**src/rtl/bist_resp_analyzer.sv**
```systemverilog
// BIST response analyzer: compacts CUT responses into a MISR and reports pass/fail at end of test.
// Optional macro BIST_FAIL_LOG_EN adds per-vector compare against exp_y and first-failure capture.
module bist_resp_analyzer #(
  parameter int                 PAT_W        = 2,
  parameter int                 DATA_W       = 4,
  parameter int                 NUM_PATTERNS = 16,
  parameter logic [DATA_W-1:0]  MISR_POLY    = 4'b0011,
  parameter logic [DATA_W-1:0]  MISR_SEED    = 4'b0000,
  parameter logic [DATA_W-1:0]  GOLDEN_SIG   = 4'hC,
  parameter int                 CNT_W        = 5
) (
  input  logic              clk,
  input  logic              rst_n,
  input  logic              testmode,
  input  logic              resp_valid,
  input  logic [PAT_W-1:0]  pat_a,
  input  logic [PAT_W-1:0]  pat_b,
  input  logic [DATA_W-1:0] y,
  input  logic [DATA_W-1:0] exp_y,
  output logic              busy,
  output logic              test_complete,
  output logic              test_good,
  output logic [DATA_W-1:0] signature,
  output logic              fail_valid,
  output logic [PAT_W-1:0]  fail_a,
  output logic [PAT_W-1:0]  fail_b,
  output logic [CNT_W-1:0]  fail_count
);

  typedef enum logic [1:0] {
    S_IDLE,
    S_RUN,
    S_DONE
  } state_t;

  state_t            state_q;
  state_t            state_d;
  logic [CNT_W-1:0]  count_q;
  logic [DATA_W-1:0] sig_q;
  logic [DATA_W-1:0] sig_next;
  logic              start;
  logic              accept;
  logic              last;

  assign start  = (state_q == S_IDLE) && testmode;
  assign accept = (state_q == S_RUN) && resp_valid;
  assign last   = accept && (count_q == CNT_W'(NUM_PATTERNS - 1));

  // Shift left, fold the MSB back through the polynomial taps, then mix in the response.
  assign sig_next = {sig_q[DATA_W-2:0], 1'b0}
                  ^ (sig_q[DATA_W-1] ? MISR_POLY : '0)
                  ^ y;

  always_ff @(posedge clk or negedge rst_n) begin
    if (!rst_n) begin
      state_q <= S_IDLE;
    end else begin
      state_q <= state_d;
    end
  end

  // An abort in RUN wins over reaching the final sample.
  always_comb begin
    state_d = state_q;
    case (state_q)
      S_IDLE: if (testmode) state_d = S_RUN;
      S_RUN: begin
        if (!testmode)  state_d = S_IDLE;
        else if (last)  state_d = S_DONE;
      end
      S_DONE: if (!testmode) state_d = S_IDLE;
      default: state_d = S_IDLE;
    endcase
  end

  always_ff @(posedge clk or negedge rst_n) begin
    if (!rst_n) begin
      sig_q   <= MISR_SEED;
      count_q <= '0;
    end else if (start) begin
      sig_q   <= MISR_SEED;
      count_q <= '0;
    end else if (accept) begin
      sig_q   <= sig_next;
      count_q <= count_q + CNT_W'(1);
    end
  end

  assign busy          = (state_q == S_RUN);
  assign test_complete = (state_q == S_DONE);
  assign signature     = sig_q;

`ifdef BIST_FAIL_LOG_EN
  logic             fail_valid_q;
  logic [PAT_W-1:0] fail_a_q;
  logic [PAT_W-1:0] fail_b_q;
  logic [CNT_W-1:0] fail_count_q;

  // Only the first mismatching vector is captured; the count keeps going and saturates.
  always_ff @(posedge clk or negedge rst_n) begin
    if (!rst_n) begin
      fail_valid_q <= 1'b0;
      fail_a_q     <= '0;
      fail_b_q     <= '0;
      fail_count_q <= '0;
    end else if (start) begin
      fail_valid_q <= 1'b0;
      fail_a_q     <= '0;
      fail_b_q     <= '0;
      fail_count_q <= '0;
    end else if (accept && (y != exp_y)) begin
      if (fail_count_q != '1) begin
        fail_count_q <= fail_count_q + CNT_W'(1);
      end
      if (!fail_valid_q) begin
        fail_valid_q <= 1'b1;
        fail_a_q     <= pat_a;
        fail_b_q     <= pat_b;
      end
    end
  end

  assign fail_valid = fail_valid_q;
  assign fail_a     = fail_a_q;
  assign fail_b     = fail_b_q;
  assign fail_count = fail_count_q;
  assign test_good  = test_complete && (sig_q == GOLDEN_SIG) && !fail_valid_q;
`else
  logic unused_inputs;

  assign unused_inputs = ^{exp_y, pat_a, pat_b};
  assign fail_valid    = 1'b0;
  assign fail_a        = '0;
  assign fail_b        = '0;
  assign fail_count    = '0;
  assign test_good     = test_complete && (sig_q == GOLDEN_SIG);
`endif

endmodule
```
**config.mk**
```make
export PLATFORM = asap7
export DESIGN_NAME = bist_resp_analyzer
export DESIGN_NICKNAME = d
export VERILOG_FILES = /design/src/rtl/bist_resp_analyzer.sv
export SDC_FILE = /design/constraint.sdc
export NUM_CORES = 1
export LEC_CHECK = 0
export BUFFER_PORTS_ARGS = -buffer_cell BUFx2_ASAP7_75t_R
export CAP_MARGIN = 20
export CORE_MARGIN = 2.5
export CORE_UTILIZATION = 45
export CORNER = TC
export CTS_BUF_LIST = BUFx2_ASAP7_75t_R BUFx4_ASAP7_75t_R BUFx8_ASAP7_75t_R
export CTS_CLUSTER_SIZE = 10
export DETAILED_ROUTE_END_ITERATION = 10
export PLACE_DENSITY = 0.76
export SETUP_SLACK_MARGIN = 15.0
export SLEW_MARGIN = 15
export SYNTH_ARGS = -nofsm -noshare
export SYNTH_HDL_FRONTEND = slang
export SYNTH_SLANG_ARGS = --single-unit
```
**constraint.sdc**
```tcl
# times in ps, capacitances in fF
create_clock -name clk -period 630 [get_ports clk]
set_clock_uncertainty 20 [all_clocks]
set_input_delay 63 -clock clk [delete_from_list [all_inputs] [get_ports clk]]
set_output_delay 63 -clock clk [all_outputs]
set_load 1 [all_outputs]
```
==> metrics.yaml, run 1 <==
outcome:
  status: "complete, no violations"
setup_path:
  path_max_fanout: 7
  critPathLaunchType: "register"
  cpPeakStageDelay_ps: 68
  worstSetupEndpointType: "primary output"
  cp.required_ps: 547
  slowest_stage: "DFFASRHQNx1"
  path_cells: "INVx1, AND2x2, AND5x1, BUFx2"
  path_class: "register to primary output"
  cp_num_buf_inv: 2
  cp_top_family: "simple AND/OR/NAND/NOR gates"
  worstPathArrival_ps: 234
logic_synthesis:
  synth_comb_area_leader: "simple AND/OR/NAND/NOR gates"
  netlist_area_um2: 9.62
  ys_ff_latch: 11
  synth_xor_area_frac: 0.102
  yosysWarnings: 1
  synth_compound_gate_area_share: 0.0712
  synth_area_leaders: "DFFASRHQNx1 (43%), BUFx2 (7.6%), OAI22x1 (6.1%)"
  synth.distinct_cells: 23
  seq_area_frac_synth: 0.433
  syn_inst: 68
  synthAdderAreaFrac: 0
  syn_area_per_cell_um2: 0.142
  synth_top_area_frac: 0.433
  synth_top_cell_by_area: "DFFASRHQNx1"
  synth_simple_gate_area_frac: 0.255
grt:
  grt_pass1_vias: 613
  grt_max_degree: 12
  gr-total-overflow: 0
  grt.total_usage: 0.0260
  grt_pass1_wl_um: 295
placement:
  dp_hpwl_um: 163
  io_buffers: 14
  dpl_worst_slack_ps: 360
  routabilityCongestion: 0.456
min_path:
  hold_class: "input pin to async pin"
sta:
  slew_viol_final: 0
  finalHoldViolations: 0
  setup_viol: 0
  setup_ws_ps: 313
  rsz0062_at_grt: "no"
  tns_ps: 0
  max-slew-margin-rel: 0.721
  fin_crit_sh: 0.503
  clock.fmax_ghz: 3.15
  worst_pin_slew_ps: 89.4
  whs_ps: 13.6
  period_needed_ps: 317
final_layout:
  mostFrequentLayoutCell: "BUFx2"
  antenna_cells: 0
  final_util: 0.606
  fillers: 125
  mostFrequentLayoutCells: "BUFx2 (19), DFFASRHQNx1 (11), TIEHIx1 (11), TIELOx1 (10), INVx1 (8)"
  drive_gt1_frac: 0.319
  multi_input_area_um2: 4.11
  area_growth_syn_to_layout_pct: 23.3
  final-seq-area_um2: 4.17
  finalNetCount: 111
drt:
  drt_drc_violations_left: 0
  num_vias: 639
  wl_m2_um: 58
  vias_per_cell: 5.07
  routed-wl-m4_um: 20
  wl_per_cell_um: 1.52
  drt_wl_total_um: 191
  firstDrtPassIters: 2
  initialDrtViolationCount: 12
  m3WireLength_um: 89
  detail-route-antenna-nets: 0
clock_tree:
  ctsHoldBuffers: 1
  clkTransAtPathRegs_ps: 22
  cts_setup_buffers: 0
  clock_latency_ps: 40
  clockBufferDepth: 2
  cts_tree: "built"
  cts_made_buffers: 3
  cts-htree-levels: 1
  cts_sinks: 11
  cts_resized: 0
  cts_root_buffer: "BUFx2"
run:
  cap_viol_max_count: 0
power:
  powerDensity_nw_per_um2: 4020
  ir_drop_mv: 1.47
  p_leak_nw: 7.05
floorplanning:
  core_um2: 19.6
  die-area_um2: 92.6
  io_pins: 33
  die-width_um: 9.62
  die_h_um: 9.62
  start_util: 0.491
  rows: 16
-- registers in the layout, indices dropped and copies added, names as in the netlist --
| signal | cells |
|---|---|
| count_q | 5 |
| state_q | 2 |
| signature | 4 |
-- per-layer routing --
layer,track usage,part of all wire,up-vias
M2,0.0458,0.30,331
M5,0.0208,0.12,0
M3,0.0479,0.47,42
M1,-,-,245
M7,0,0,-
M4,0.0143,0.10,21
M6,0,0,0
-- cell usage after synthesis --
master and count:
AND2x2 1, AND2x4 1, AND3x1 6, AND5x1 1, BUFx2 10, BUFx3 2, DFFASRHQNx1 11, INVx1 8
NAND2x1 4, NAND2x2 1, NOR2x1 1, NOR3x1 1, OA21x2 1, OAI22x1 4, OR3x1 2, OR4x1 3
OR4x2 2, OR5x1 1, TIEHIx1 1, TIELOx1 1, XNOR2x1 1, XNOR2x2 2, XOR2x2 3
-- worst register-to-register path: cells and delay by family (launching register included) --
kind,cells,stage delay [ps]
AND/OR/NAND/NOR,3,125
XOR/XNOR,1,16
flip-flops,1,78
-- where the power goes --
group,internal (W),switching [W],leakage (nW)
clock network,0.00000643,0.00000708,0.273
logic,0.00000738,0.00000629,5.05
registers,0.0000174,0.00000312,1.72
total,0.0000312,0.0000165,7.05
-- metrics by stage --
stage | instance area [um^2] | cells | power [W]
after floorplan | 10.5 | 87 | 0.0000318
after global placement | 11.5 | 121 | 0.0000344
after detailed placement | 11.5 | 121 | 0.0000345
after CTS | 11.9 | 126 | 0.0000479
after global routing | 11.9 | 126 | 0.0000494
final | 11.9 | 126 | 0.0000477
-- worst paths after layout --
check / startpoint / end / slack, ps / cells past startpoint
worst max-delay path: state_q[1]$_DFFE_PN0P_ / test_good / 313 / 4
worst min-delay path: rst_n / state_q[0]$_DFFE_PN0P_ / 14 / 2
worst max register to register: count_q[0]$_DFFE_PN0P_ / count_q[4]$_DFFE_PN0P_ / 375 / 4
worst min register to register: signature[3]$_DFFE_PN0P_ / signature[3]$_DFFE_PN0P_ / 42 / 1
max in group asynchronous: rst_n / signature[2]$_DFFE_PN0P_ / 558 / 2
min in group clk: testmode / state_q[0]$_DFFE_PN0P_ / 19 / 2
-- final cells by class --
cell class                 count  share of cell area
sequential                    11               0.351
multi-input combinational     35               0.346
timing repair buffer          15              0.0921
tap                           32              0.0786
tie                           21              0.0774
inverter                       8              0.0295
clock buffer                   4              0.0246
-- cells by family after synthesis --
| family | after synthesis |
|---|---|
| buffers and inverters | 20 |
| AOI/OAI and AO/OA | 5 |
| other | 2 |
| DFF | 11 |
| and+or+nand+nor | 24 |
| xor gates and xnor gates | 6 |
Note: power is estimated with default switching activity, not from simulation.
==> run 2, diff against run 1 <==
--- a/config.mk
+++ b/config.mk
@@ -8,12 +8,12 @@
 export BUFFER_PORTS_ARGS = -buffer_cell BUFx2_ASAP7_75t_R
 export CAP_MARGIN = 20
 export CORE_MARGIN = 2.5
-export CORE_UTILIZATION = 45
+export CORE_UTILIZATION = 44
 export CORNER = TC
 export CTS_BUF_LIST = BUFx2_ASAP7_75t_R BUFx4_ASAP7_75t_R BUFx8_ASAP7_75t_R
 export CTS_CLUSTER_SIZE = 10
 export DETAILED_ROUTE_END_ITERATION = 10
-export PLACE_DENSITY = 0.76
+export PLACE_DENSITY = 0.78
 export SETUP_SLACK_MARGIN = 15.0
 export SLEW_MARGIN = 15
 export SYNTH_ARGS = -nofsm -noshare
==> constraint.sdc (replaced) <==
# times in ps, capacitances in fF
create_clock -name clk -period 290 [get_ports clk]
set_clock_uncertainty 20 [all_clocks]
set_input_delay 29 -clock clk [delete_from_list [all_inputs] [get_ports clk]]
set_output_delay 29 -clock clk [all_outputs]
set_load 1 [all_outputs]
==> run 2 against run 1 <==
  * Global-route usage is 0.21 points higher
  * Wire length up 13%
  * Count of clock-buffer cells in the layout unchanged
  * Core utilization up 3.3 points
  * Register-to-register slack lost 340 ps
  * Sequential power grew 120%
  * Largest power group unchanged
==> metrics.yaml, run 2 (synthesis gave the netlist of run 1 again) <==
final_layout:
  drive_gt1_frac: 0.394  # +0.0751
  largest_register: "count_q"
  largest_reg_flops: 5  # unchanged
  area_growth_syn_to_layout_pct: 31.7
  mostFrequentLayoutCells: "BUFx2 (25), DFFASRHQNx1 (11), TIEHIx1 (11), TIELOx1 (10), INVx1 (7)"
  final_util: 0.639  # +0.0333
  mostFrequentLayoutCell: "BUFx2"
  antenna_cells: 0  # unchanged
  finalNetCount: 121  # +9.0%
setup_path:
  path_class: "register to primary output"
  path_max_fanout: 7  # unchanged
  cp.required_ps: 241  # -306 ps
  critPathLaunchType: "register"
  worstSetupEndpointType: "primary output"
  worstPathArrival_ps: 215  # -19 ps
run:
  cap_viol_max_count: 0  # unchanged
power:
  powerDensity_nw_per_um2: 8330  # +110%
  p_sw_frac: 0.344  # -0.00172
  comb_power_share: 0.304  # +0.017
  p_leak_nw: 8.12  # +15%
  clkPwrFrac: 0.274  # -0.010
  ir_drop_mv: 3.58  # +140%
  power_frac_seq: 0.422  # -0.008
  p_int_w: 0.0000692  # +120%
  switchingPower_w: 0.0000363  # +120%
outcome:
  status: "complete, no violations"
drt:
  wl_per_cell_um: 1.59  # +4.8%
  drt_drc_violations_left: 0  # unchanged
  vias_per_cell: 5.05  # -0.39%
  detail-route-antenna-nets: 0  # unchanged
  firstDrtPassIters: 3  # +1
  initialDrtViolationCount: 9  # -3
  num_vias: 687  # +7.5%
  drt_wl_total_um: 216  # +13%
sta:
  slew_viol_final: 0  # unchanged
  rsz0062_at_grt: "no"
  setup_viol: 0  # unchanged
  whs_ps: 2.93  # -10.7 ps
  finalHoldViolations: 0  # unchanged
  worst_pin_slew_ps: 92.0  # +2.59 ps
  fin_crit_sh: 0.910
  period_needed_ps: 264
  max-slew-margin-rel: 0.713  # -0.00810
  tns_ps: 0  # unchanged
  clock.fmax_ghz: 3.79
clock_tree:
  clockBufferDepth: 2  # unchanged
  cts_made_buffers: 3  # unchanged
  cts_sinks: 11  # unchanged
  cts_root_buffer: "BUFx2"
  cts-htree-levels: 1  # unchanged
  clkTransAtPathRegs_ps: 21  # about the same
  clock_latency_ps: 40  # about the same
  cts_tree: "built"
grt:
  gr-total-overflow: 0  # unchanged
  grt_pass1_vias: 652  # +6.4%
  grt_max_degree: 12  # unchanged
  grt_pass1_wl_um: 313  # +6.1%
  grt.total_usage: 0.0281  # +0.00208
floorplanning:
  core_um2: 19.8  # +1.2%
  rows: 16  # unchanged
  die-area_um2: 93.6  # +1.1%
  die-width_um: 9.68  # +0.54%
  die_h_um: 9.68  # +0.54%
  start_util: 0.485  # -0.00577
  io_pins: 33  # unchanged
placement:
  io_buffers: 14  # unchanged
  dp_hpwl_um: 172  # +5.8%
  routabilityCongestion: 0.446  # -2.1%
min_path:
  hold_class: "input pin to register"
==> run 2: cell count changes in the layout (fill, tap and decap cells not counted), sizes merged <==
cell | before | now
BUF | 19 | 29
==> run 2: worst paths after layout <==
kind | end | slack [ps] | cells past startpoint | from
worst max-delay path | test_good | 26 | 3 | state_q[0]$_DFFE_PN0P_
worst min-delay path | state_q[1]$_DFFE_PN0P_ | 3 | 3 | testmode
worst max register to register | count_q[4]$_DFFE_PN0P_ | 33 | 4 | count_q[0]$_DFFE_PN0P_
worst min register to register | signature[2]$_DFFE_PN0P_ | 43 | 1 | signature[2]$_DFFE_PN0P_
max in group asynchronous | count_q[2]$_DFFE_PN0P_ | 221 | 4 | rst_n
min in group asynchronous | signature[0]$_DFFE_PN0P_ | 10 | 4 | rst_n
==> run 2: power by group through the flow <==
stage / clock (W) / combinational [W] / sequential, W
6_report: 0.0000289 / 0.0000321 / 0.0000445
5_1_grt: 0.0000308 / 0.0000341 / 0.0000449
3_3_place_gp: 0 / 0.0000294 / 0.0000453
3_5_place_dp: 0 / 0.0000298 / 0.0000454
4_1_cts: 0.0000292 / 0.0000314 / 0.0000445
2_1_floorplan: 0 / 0.0000250 / 0.0000441
==> run 2: final cells by class <==
type	instances	area [um^2]
Clock buffer	4	0.292
Fill cell	130	7.16
Inverter	8	0.365
Multi-Input combinational cell	35	4.11
Sequential cell	11	4.17
Tap cell	32	0.933
Tie cell	21	0.919
Timing Repair Buffer	25	1.88
==> run 2: timing repair <==
action / in CTS / in global routing
hold endpoints to repair: 16 / 0
gates resized for setup: 1 / 0
cloned: 0 / 0
setup endpoints to repair: 1 / 1
setup buffers: 0 / 4
hold buffers: 7 / 0
==> run 2: metal layers <==
layer	routed length, um	vias to the layer above	GRT usage
M1	-	264	-
M2	66	359	0.0506
M3	101	45	0.0508
M4	28	19	0.0182
M5	19	0	0.0193
M6	0	0	0
M7	0	-	0
==> run 2: metrics by stage <==
stage	instances	instance area [um^2]	setup slack (ps)	total power (W)
finish	136	12.7	26.0	0.000106
CTS	132	12.3	15.6	0.000105
global placement	121	11.5	41.4	0.0000746
detailed placement	121	11.5	39.8	0.0000752
global route	136	12.7	17.4	0.000110
floorplan	87	10.5	48.3	0.0000691
==> run 2: critical path: stages (launching register included) <==
cell	delay, ps
DFFASRHQNx1	79
AND2x2	33
AND5x1	41
BUFx2	20
==> run 3, diff against run 2 <==
==> config.mk (replaced) <==
export PLATFORM = asap7
export DESIGN_NAME = bist_resp_analyzer
export DESIGN_NICKNAME = d
export VERILOG_FILES = /design/src/rtl/bist_resp_analyzer.sv
export SDC_FILE = /design/constraint.sdc
export NUM_CORES = 1
export LEC_CHECK = 0
export ABC_AREA = 1
export BUFFER_PORTS_ARGS = -buffer_cell BUFx2_ASAP7_75t_R
export CAP_MARGIN = 20
export CELL_PAD_IN_SITES_DETAIL_PLACEMENT = 2
export CELL_PAD_IN_SITES_GLOBAL_PLACEMENT = 2
export CORE_MARGIN = 2.5
export CORE_UTILIZATION = 28
export CORNER = TC
export CTS_BUF_LIST = BUFx2_ASAP7_75t_R BUFx4_ASAP7_75t_R BUFx8_ASAP7_75t_R
export CTS_CLUSTER_SIZE = 10
export DETAILED_ROUTE_END_ITERATION = 10
export PLACE_DENSITY_LB_ADDON = 0.1
export SETUP_SLACK_MARGIN = 15.0
export SYNTH_ARGS = -nofsm -noshare
export SYNTH_HDL_FRONTEND = slang
export SYNTH_SLANG_ARGS = --single-unit
==> run 3 against run 2 <==
  * Synthesized cell count rose by 16%
  * Worst hold slack improved by 4.6 ps
  * Setup slack improved by 3.5 ps
  * Critical path type unchanged
  * Largest power group unchanged
  * Highest routed layer unchanged
==> metrics.yaml, run 3 <==
final_layout:
  area_growth_syn_to_layout_pct: 33.0
  mostFrequentLayoutCell: "BUFx2"
  finalNetCount: 135  # +12%
  largest_reg_flops: 5  # unchanged
  largest_register: "count_q"
  stdcell_area_um2: 14.6  # +15%
  final_util: 0.396  # -0.243
  drive_gt1_frac: 0.407  # +0.0125
  mostFrequentLayoutCells: "BUFx2 (26), DFFASRHQNx1 (11), TIEHIx1 (11), INVx1 (10), TIELOx1 (10)"
  antenna_cells: 0  # unchanged
setup_path:
  cp_num_buf_inv: 2  # +1
  worstPathArrival_ps: 212  # -4 ps
  reg2reg_from: "state_q[1]$_DFFE_PN0P_"
  cpPeakStageDelay_ps: 75  # -4 ps
  ff2ff_setup_slack_ps: 48  # +14 ps
  path_cells: "INVx5, NOR2x2, AND3x1, AND3x1, BUFx2"
  cp_top_family: "flip-flops"
  worstSetupEndpointType: "primary output"
  path_max_fanout: 3  # -4
  r2r_cells: 6  # +2
  cp.required_ps: 241  # about the same
  slowest_stage: "DFFASRHQNx1"
  worstReg2RegEnd: "count_q[1]$_DFFE_PN0P_"
  critPathLaunchType: "register"
  path_class: "register to primary output"
  crit_top_cell: "AND3x1"
logic_synthesis:
  ys.flop_type: "DFFASRHQNx1"
  synth_comb_area_leader: "simple AND/OR/NAND/NOR gates"
  yosys-top-cells-count: "DFFASRHQNx1 (11), BUFx2 (10), INVx1 (10), NAND2x1 (6)"
  synth_top_area_frac: 0.379  # -0.0540
  synthArstFlopShare: 1.00  # unchanged
  yosysWarnings: 1  # unchanged
  synthAdderAreaFrac: 0  # unchanged
  seq_area_frac_synth: 0.379  # -0.0540
  synth_compound_gate_area_share: 0.118  # +0.0468
  synth_top_cell_by_area: "DFFASRHQNx1"
  syn_area_per_cell_um2: 0.139  # -1.7%
  synth_simple_gate_area_frac: 0.300  # +0.0452
  netlist_area_um2: 11.0  # +14%
  synthMostInstantiatedCell: "DFFASRHQNx1"
  synth.distinct_cells: 24  # +4.3%
  syn_inst: 79  # +16%
  synth_xor_area_frac: 0.0729  # -0.0286
  synth_area_leaders: "DFFASRHQNx1 (38%), BUFx2 (6.6%), XOR2x2 (5.8%)"
  ys_ff_latch: 11  # unchanged
clock_tree:
  clockBufferDepth: 2  # unchanged
  cts_made_buffers: 3  # unchanged
  cts-htree-levels: 1  # unchanged
  cts_tree: "built"
  clock_latency_ps: 40  # about the same
  cts_sinks: 11  # unchanged
  clkTransAtPathRegs_ps: 22  # +2 ps
  cts_root_buffer: "BUFx2"
sta:
  rsz0062_at_grt: "no"
  whs_ps: 7.52  # +4.59 ps
  finalHoldViolations: 0  # unchanged
  setup_viol: 0  # unchanged
  tns_ps: 0  # unchanged
  slew_viol_final: 0  # unchanged
  worst_pin_slew_ps: 72.5  # -19.5 ps
  period_needed_ps: 261  # -3.54 ps
  setup_ws_ps: 29.5  # +3.54 ps
  fin_crit_sh: 0.898  # -0.0122
  clock.fmax_ghz: 3.84  # +1.4%
  max-slew-margin-rel: 0.773  # +0.0608
placement:
  io_buffers: 14  # unchanged
  placed_area_um2: 13.4  # +16%
  routabilityCongestion: 0.472  # +5.9%
  dp_hpwl_um: 205  # +19%
  dpl_worst_slack_ps: 42.8  # +2.96 ps
grt:
  gr-total-overflow: 0  # unchanged
  grt_max_degree: 12  # unchanged
  grt_pass1_vias: 768  # +18%
  grt_pass1_wl_um: 372  # +19%
  grt.total_usage: 0.0240  # -0.00404
floorplanning:
  io_pins: 33  # unchanged
  core_um2: 36.9  # +86%
  die-area_um2: 127  # +36%
  die_h_um: 11.3  # +16%
  rows: 22  # +6
  start_util: 0.298  # -0.187
  die-width_um: 11.3  # +16%
drt:
  initialDrtViolationCount: 13  # +4
  detail-route-antenna-nets: 0  # unchanged
  drt_drc_violations_left: 0  # unchanged
  num_vias: 713  # +3.8%
  vias_per_cell: 4.40  # -13%
  drt_wl_total_um: 246  # +14%
  firstDrtPassIters: 2  # -1
  wl_per_cell_um: 1.52  # -4.4%
outcome:
  status: "complete, no violations"
run:
  cap_viol_max_count: 0  # unchanged
power:
  ir_drop_mv: 1.46  # -59%
  powerDensity_nw_per_um2: 7820  # -6.1%
  p_leak_nw: 9.15  # +13%
min_path:
  holdPathStages: 4  # +1
  hold_class: "input pin to register"
  min_to: "state_q[1]$_DFFE_PN0P_"
  min_from: "testmode"
==> run 3: changes by cell type after synthesis, moves of 3 or more <==
cell,delta
NOR2x2,+3
NOR2x1,+3
OR4x1,-3
OAI21x1,+3
==> run 3: per-layer routing <==
layer / vias up / GRT usage / wire length (um)
M1: 291 / - / -
M2: 369 / 0.0477 / 97
M3: 37 / 0.0436 / 107
M4: 16 / 0.0145 / 19
M5: 0 / 0.0125 / 21
M6: 0 / 0 / 0
M7: - / 0 / 0
==> run 3: worst register-to-register path, delay by kind of cell, from the launching register on <==
family,cells,stage delay [ps]
AOI/OAI and AO/OA,1,29
buffers and inverters,2,44
and+or+nand+nor,3,57
DFF,1,76
==> run 3: metrics by stage <==
step	power, W	instances
detailed placement	0.0000842	146
global placement	0.0000839	146
finish	0.000114	162
CTS	0.000116	159
global route	0.000120	162
floorplan	0.0000763	98
==> run 3: worst max-delay path by stage <==
stage                                 startpoint                endpoint  slack, ps  cells past startpoint
final                     state_q[0]$_DFFE_PN0P_               test_good         29                      5
after global routing      state_q[0]$_DFFE_PN0P_               test_good         19                      5
after CTS                 state_q[1]$_DFFE_PN0P_               test_good         17                      4
after detailed placement  state_q[0]$_DFFE_PN0P_  count_q[3]$_DFFE_PN0P_         43                      5
after global placement    state_q[0]$_DFFE_PN0P_  count_q[3]$_DFFE_PN0P_         43                      5
after floorplan           state_q[0]$_DFFE_PN0P_  count_q[3]$_DFFE_PN0P_         58                      5
==> run 3: what timing repair did <==
| item | in CTS | in global routing |
|---|---|---|
| hold endpoints to repair | 16 | 0 |
| hold buffers | 8 | 0 |
| setup buffers | 1 | 3 |
| gates resized for setup | 0 | 0 |
| gates cloned | 0 | 0 |
| setup endpoints to repair | 1 | 1 |
==> run 3: report_power, final <==
group	leakage [nW]	switching (W)	internal (W)	total [W]
clock	0.273	0.0000154	0.0000140	0.0000294
combinational	7.16	0.0000197	0.0000208	0.0000405
sequential	1.72	0.00000647	0.0000381	0.0000445
total	9.15	0.0000416	0.0000728	0.000114
==> run 3: kinds of logic after synthesis <==
group	Yosys count
AOI/OAI and AO/OA	11
buffers and inverters	22
DFF	11
xor gates and xnor gates	5
other	2
and+or+nand+nor	28
==> run 3: layout make-up <==
cell class | count | area (um^2)
repair buffers | 26 | 1.95
well taps | 44 | 1.28
multi-input cells | 44 | 5.39
tie cells | 21 | 0.919
fillers | 249 | 22.3
clock buffers | 4 | 0.292
inverters | 12 | 0.612
flip-flops and latches | 11 | 4.17
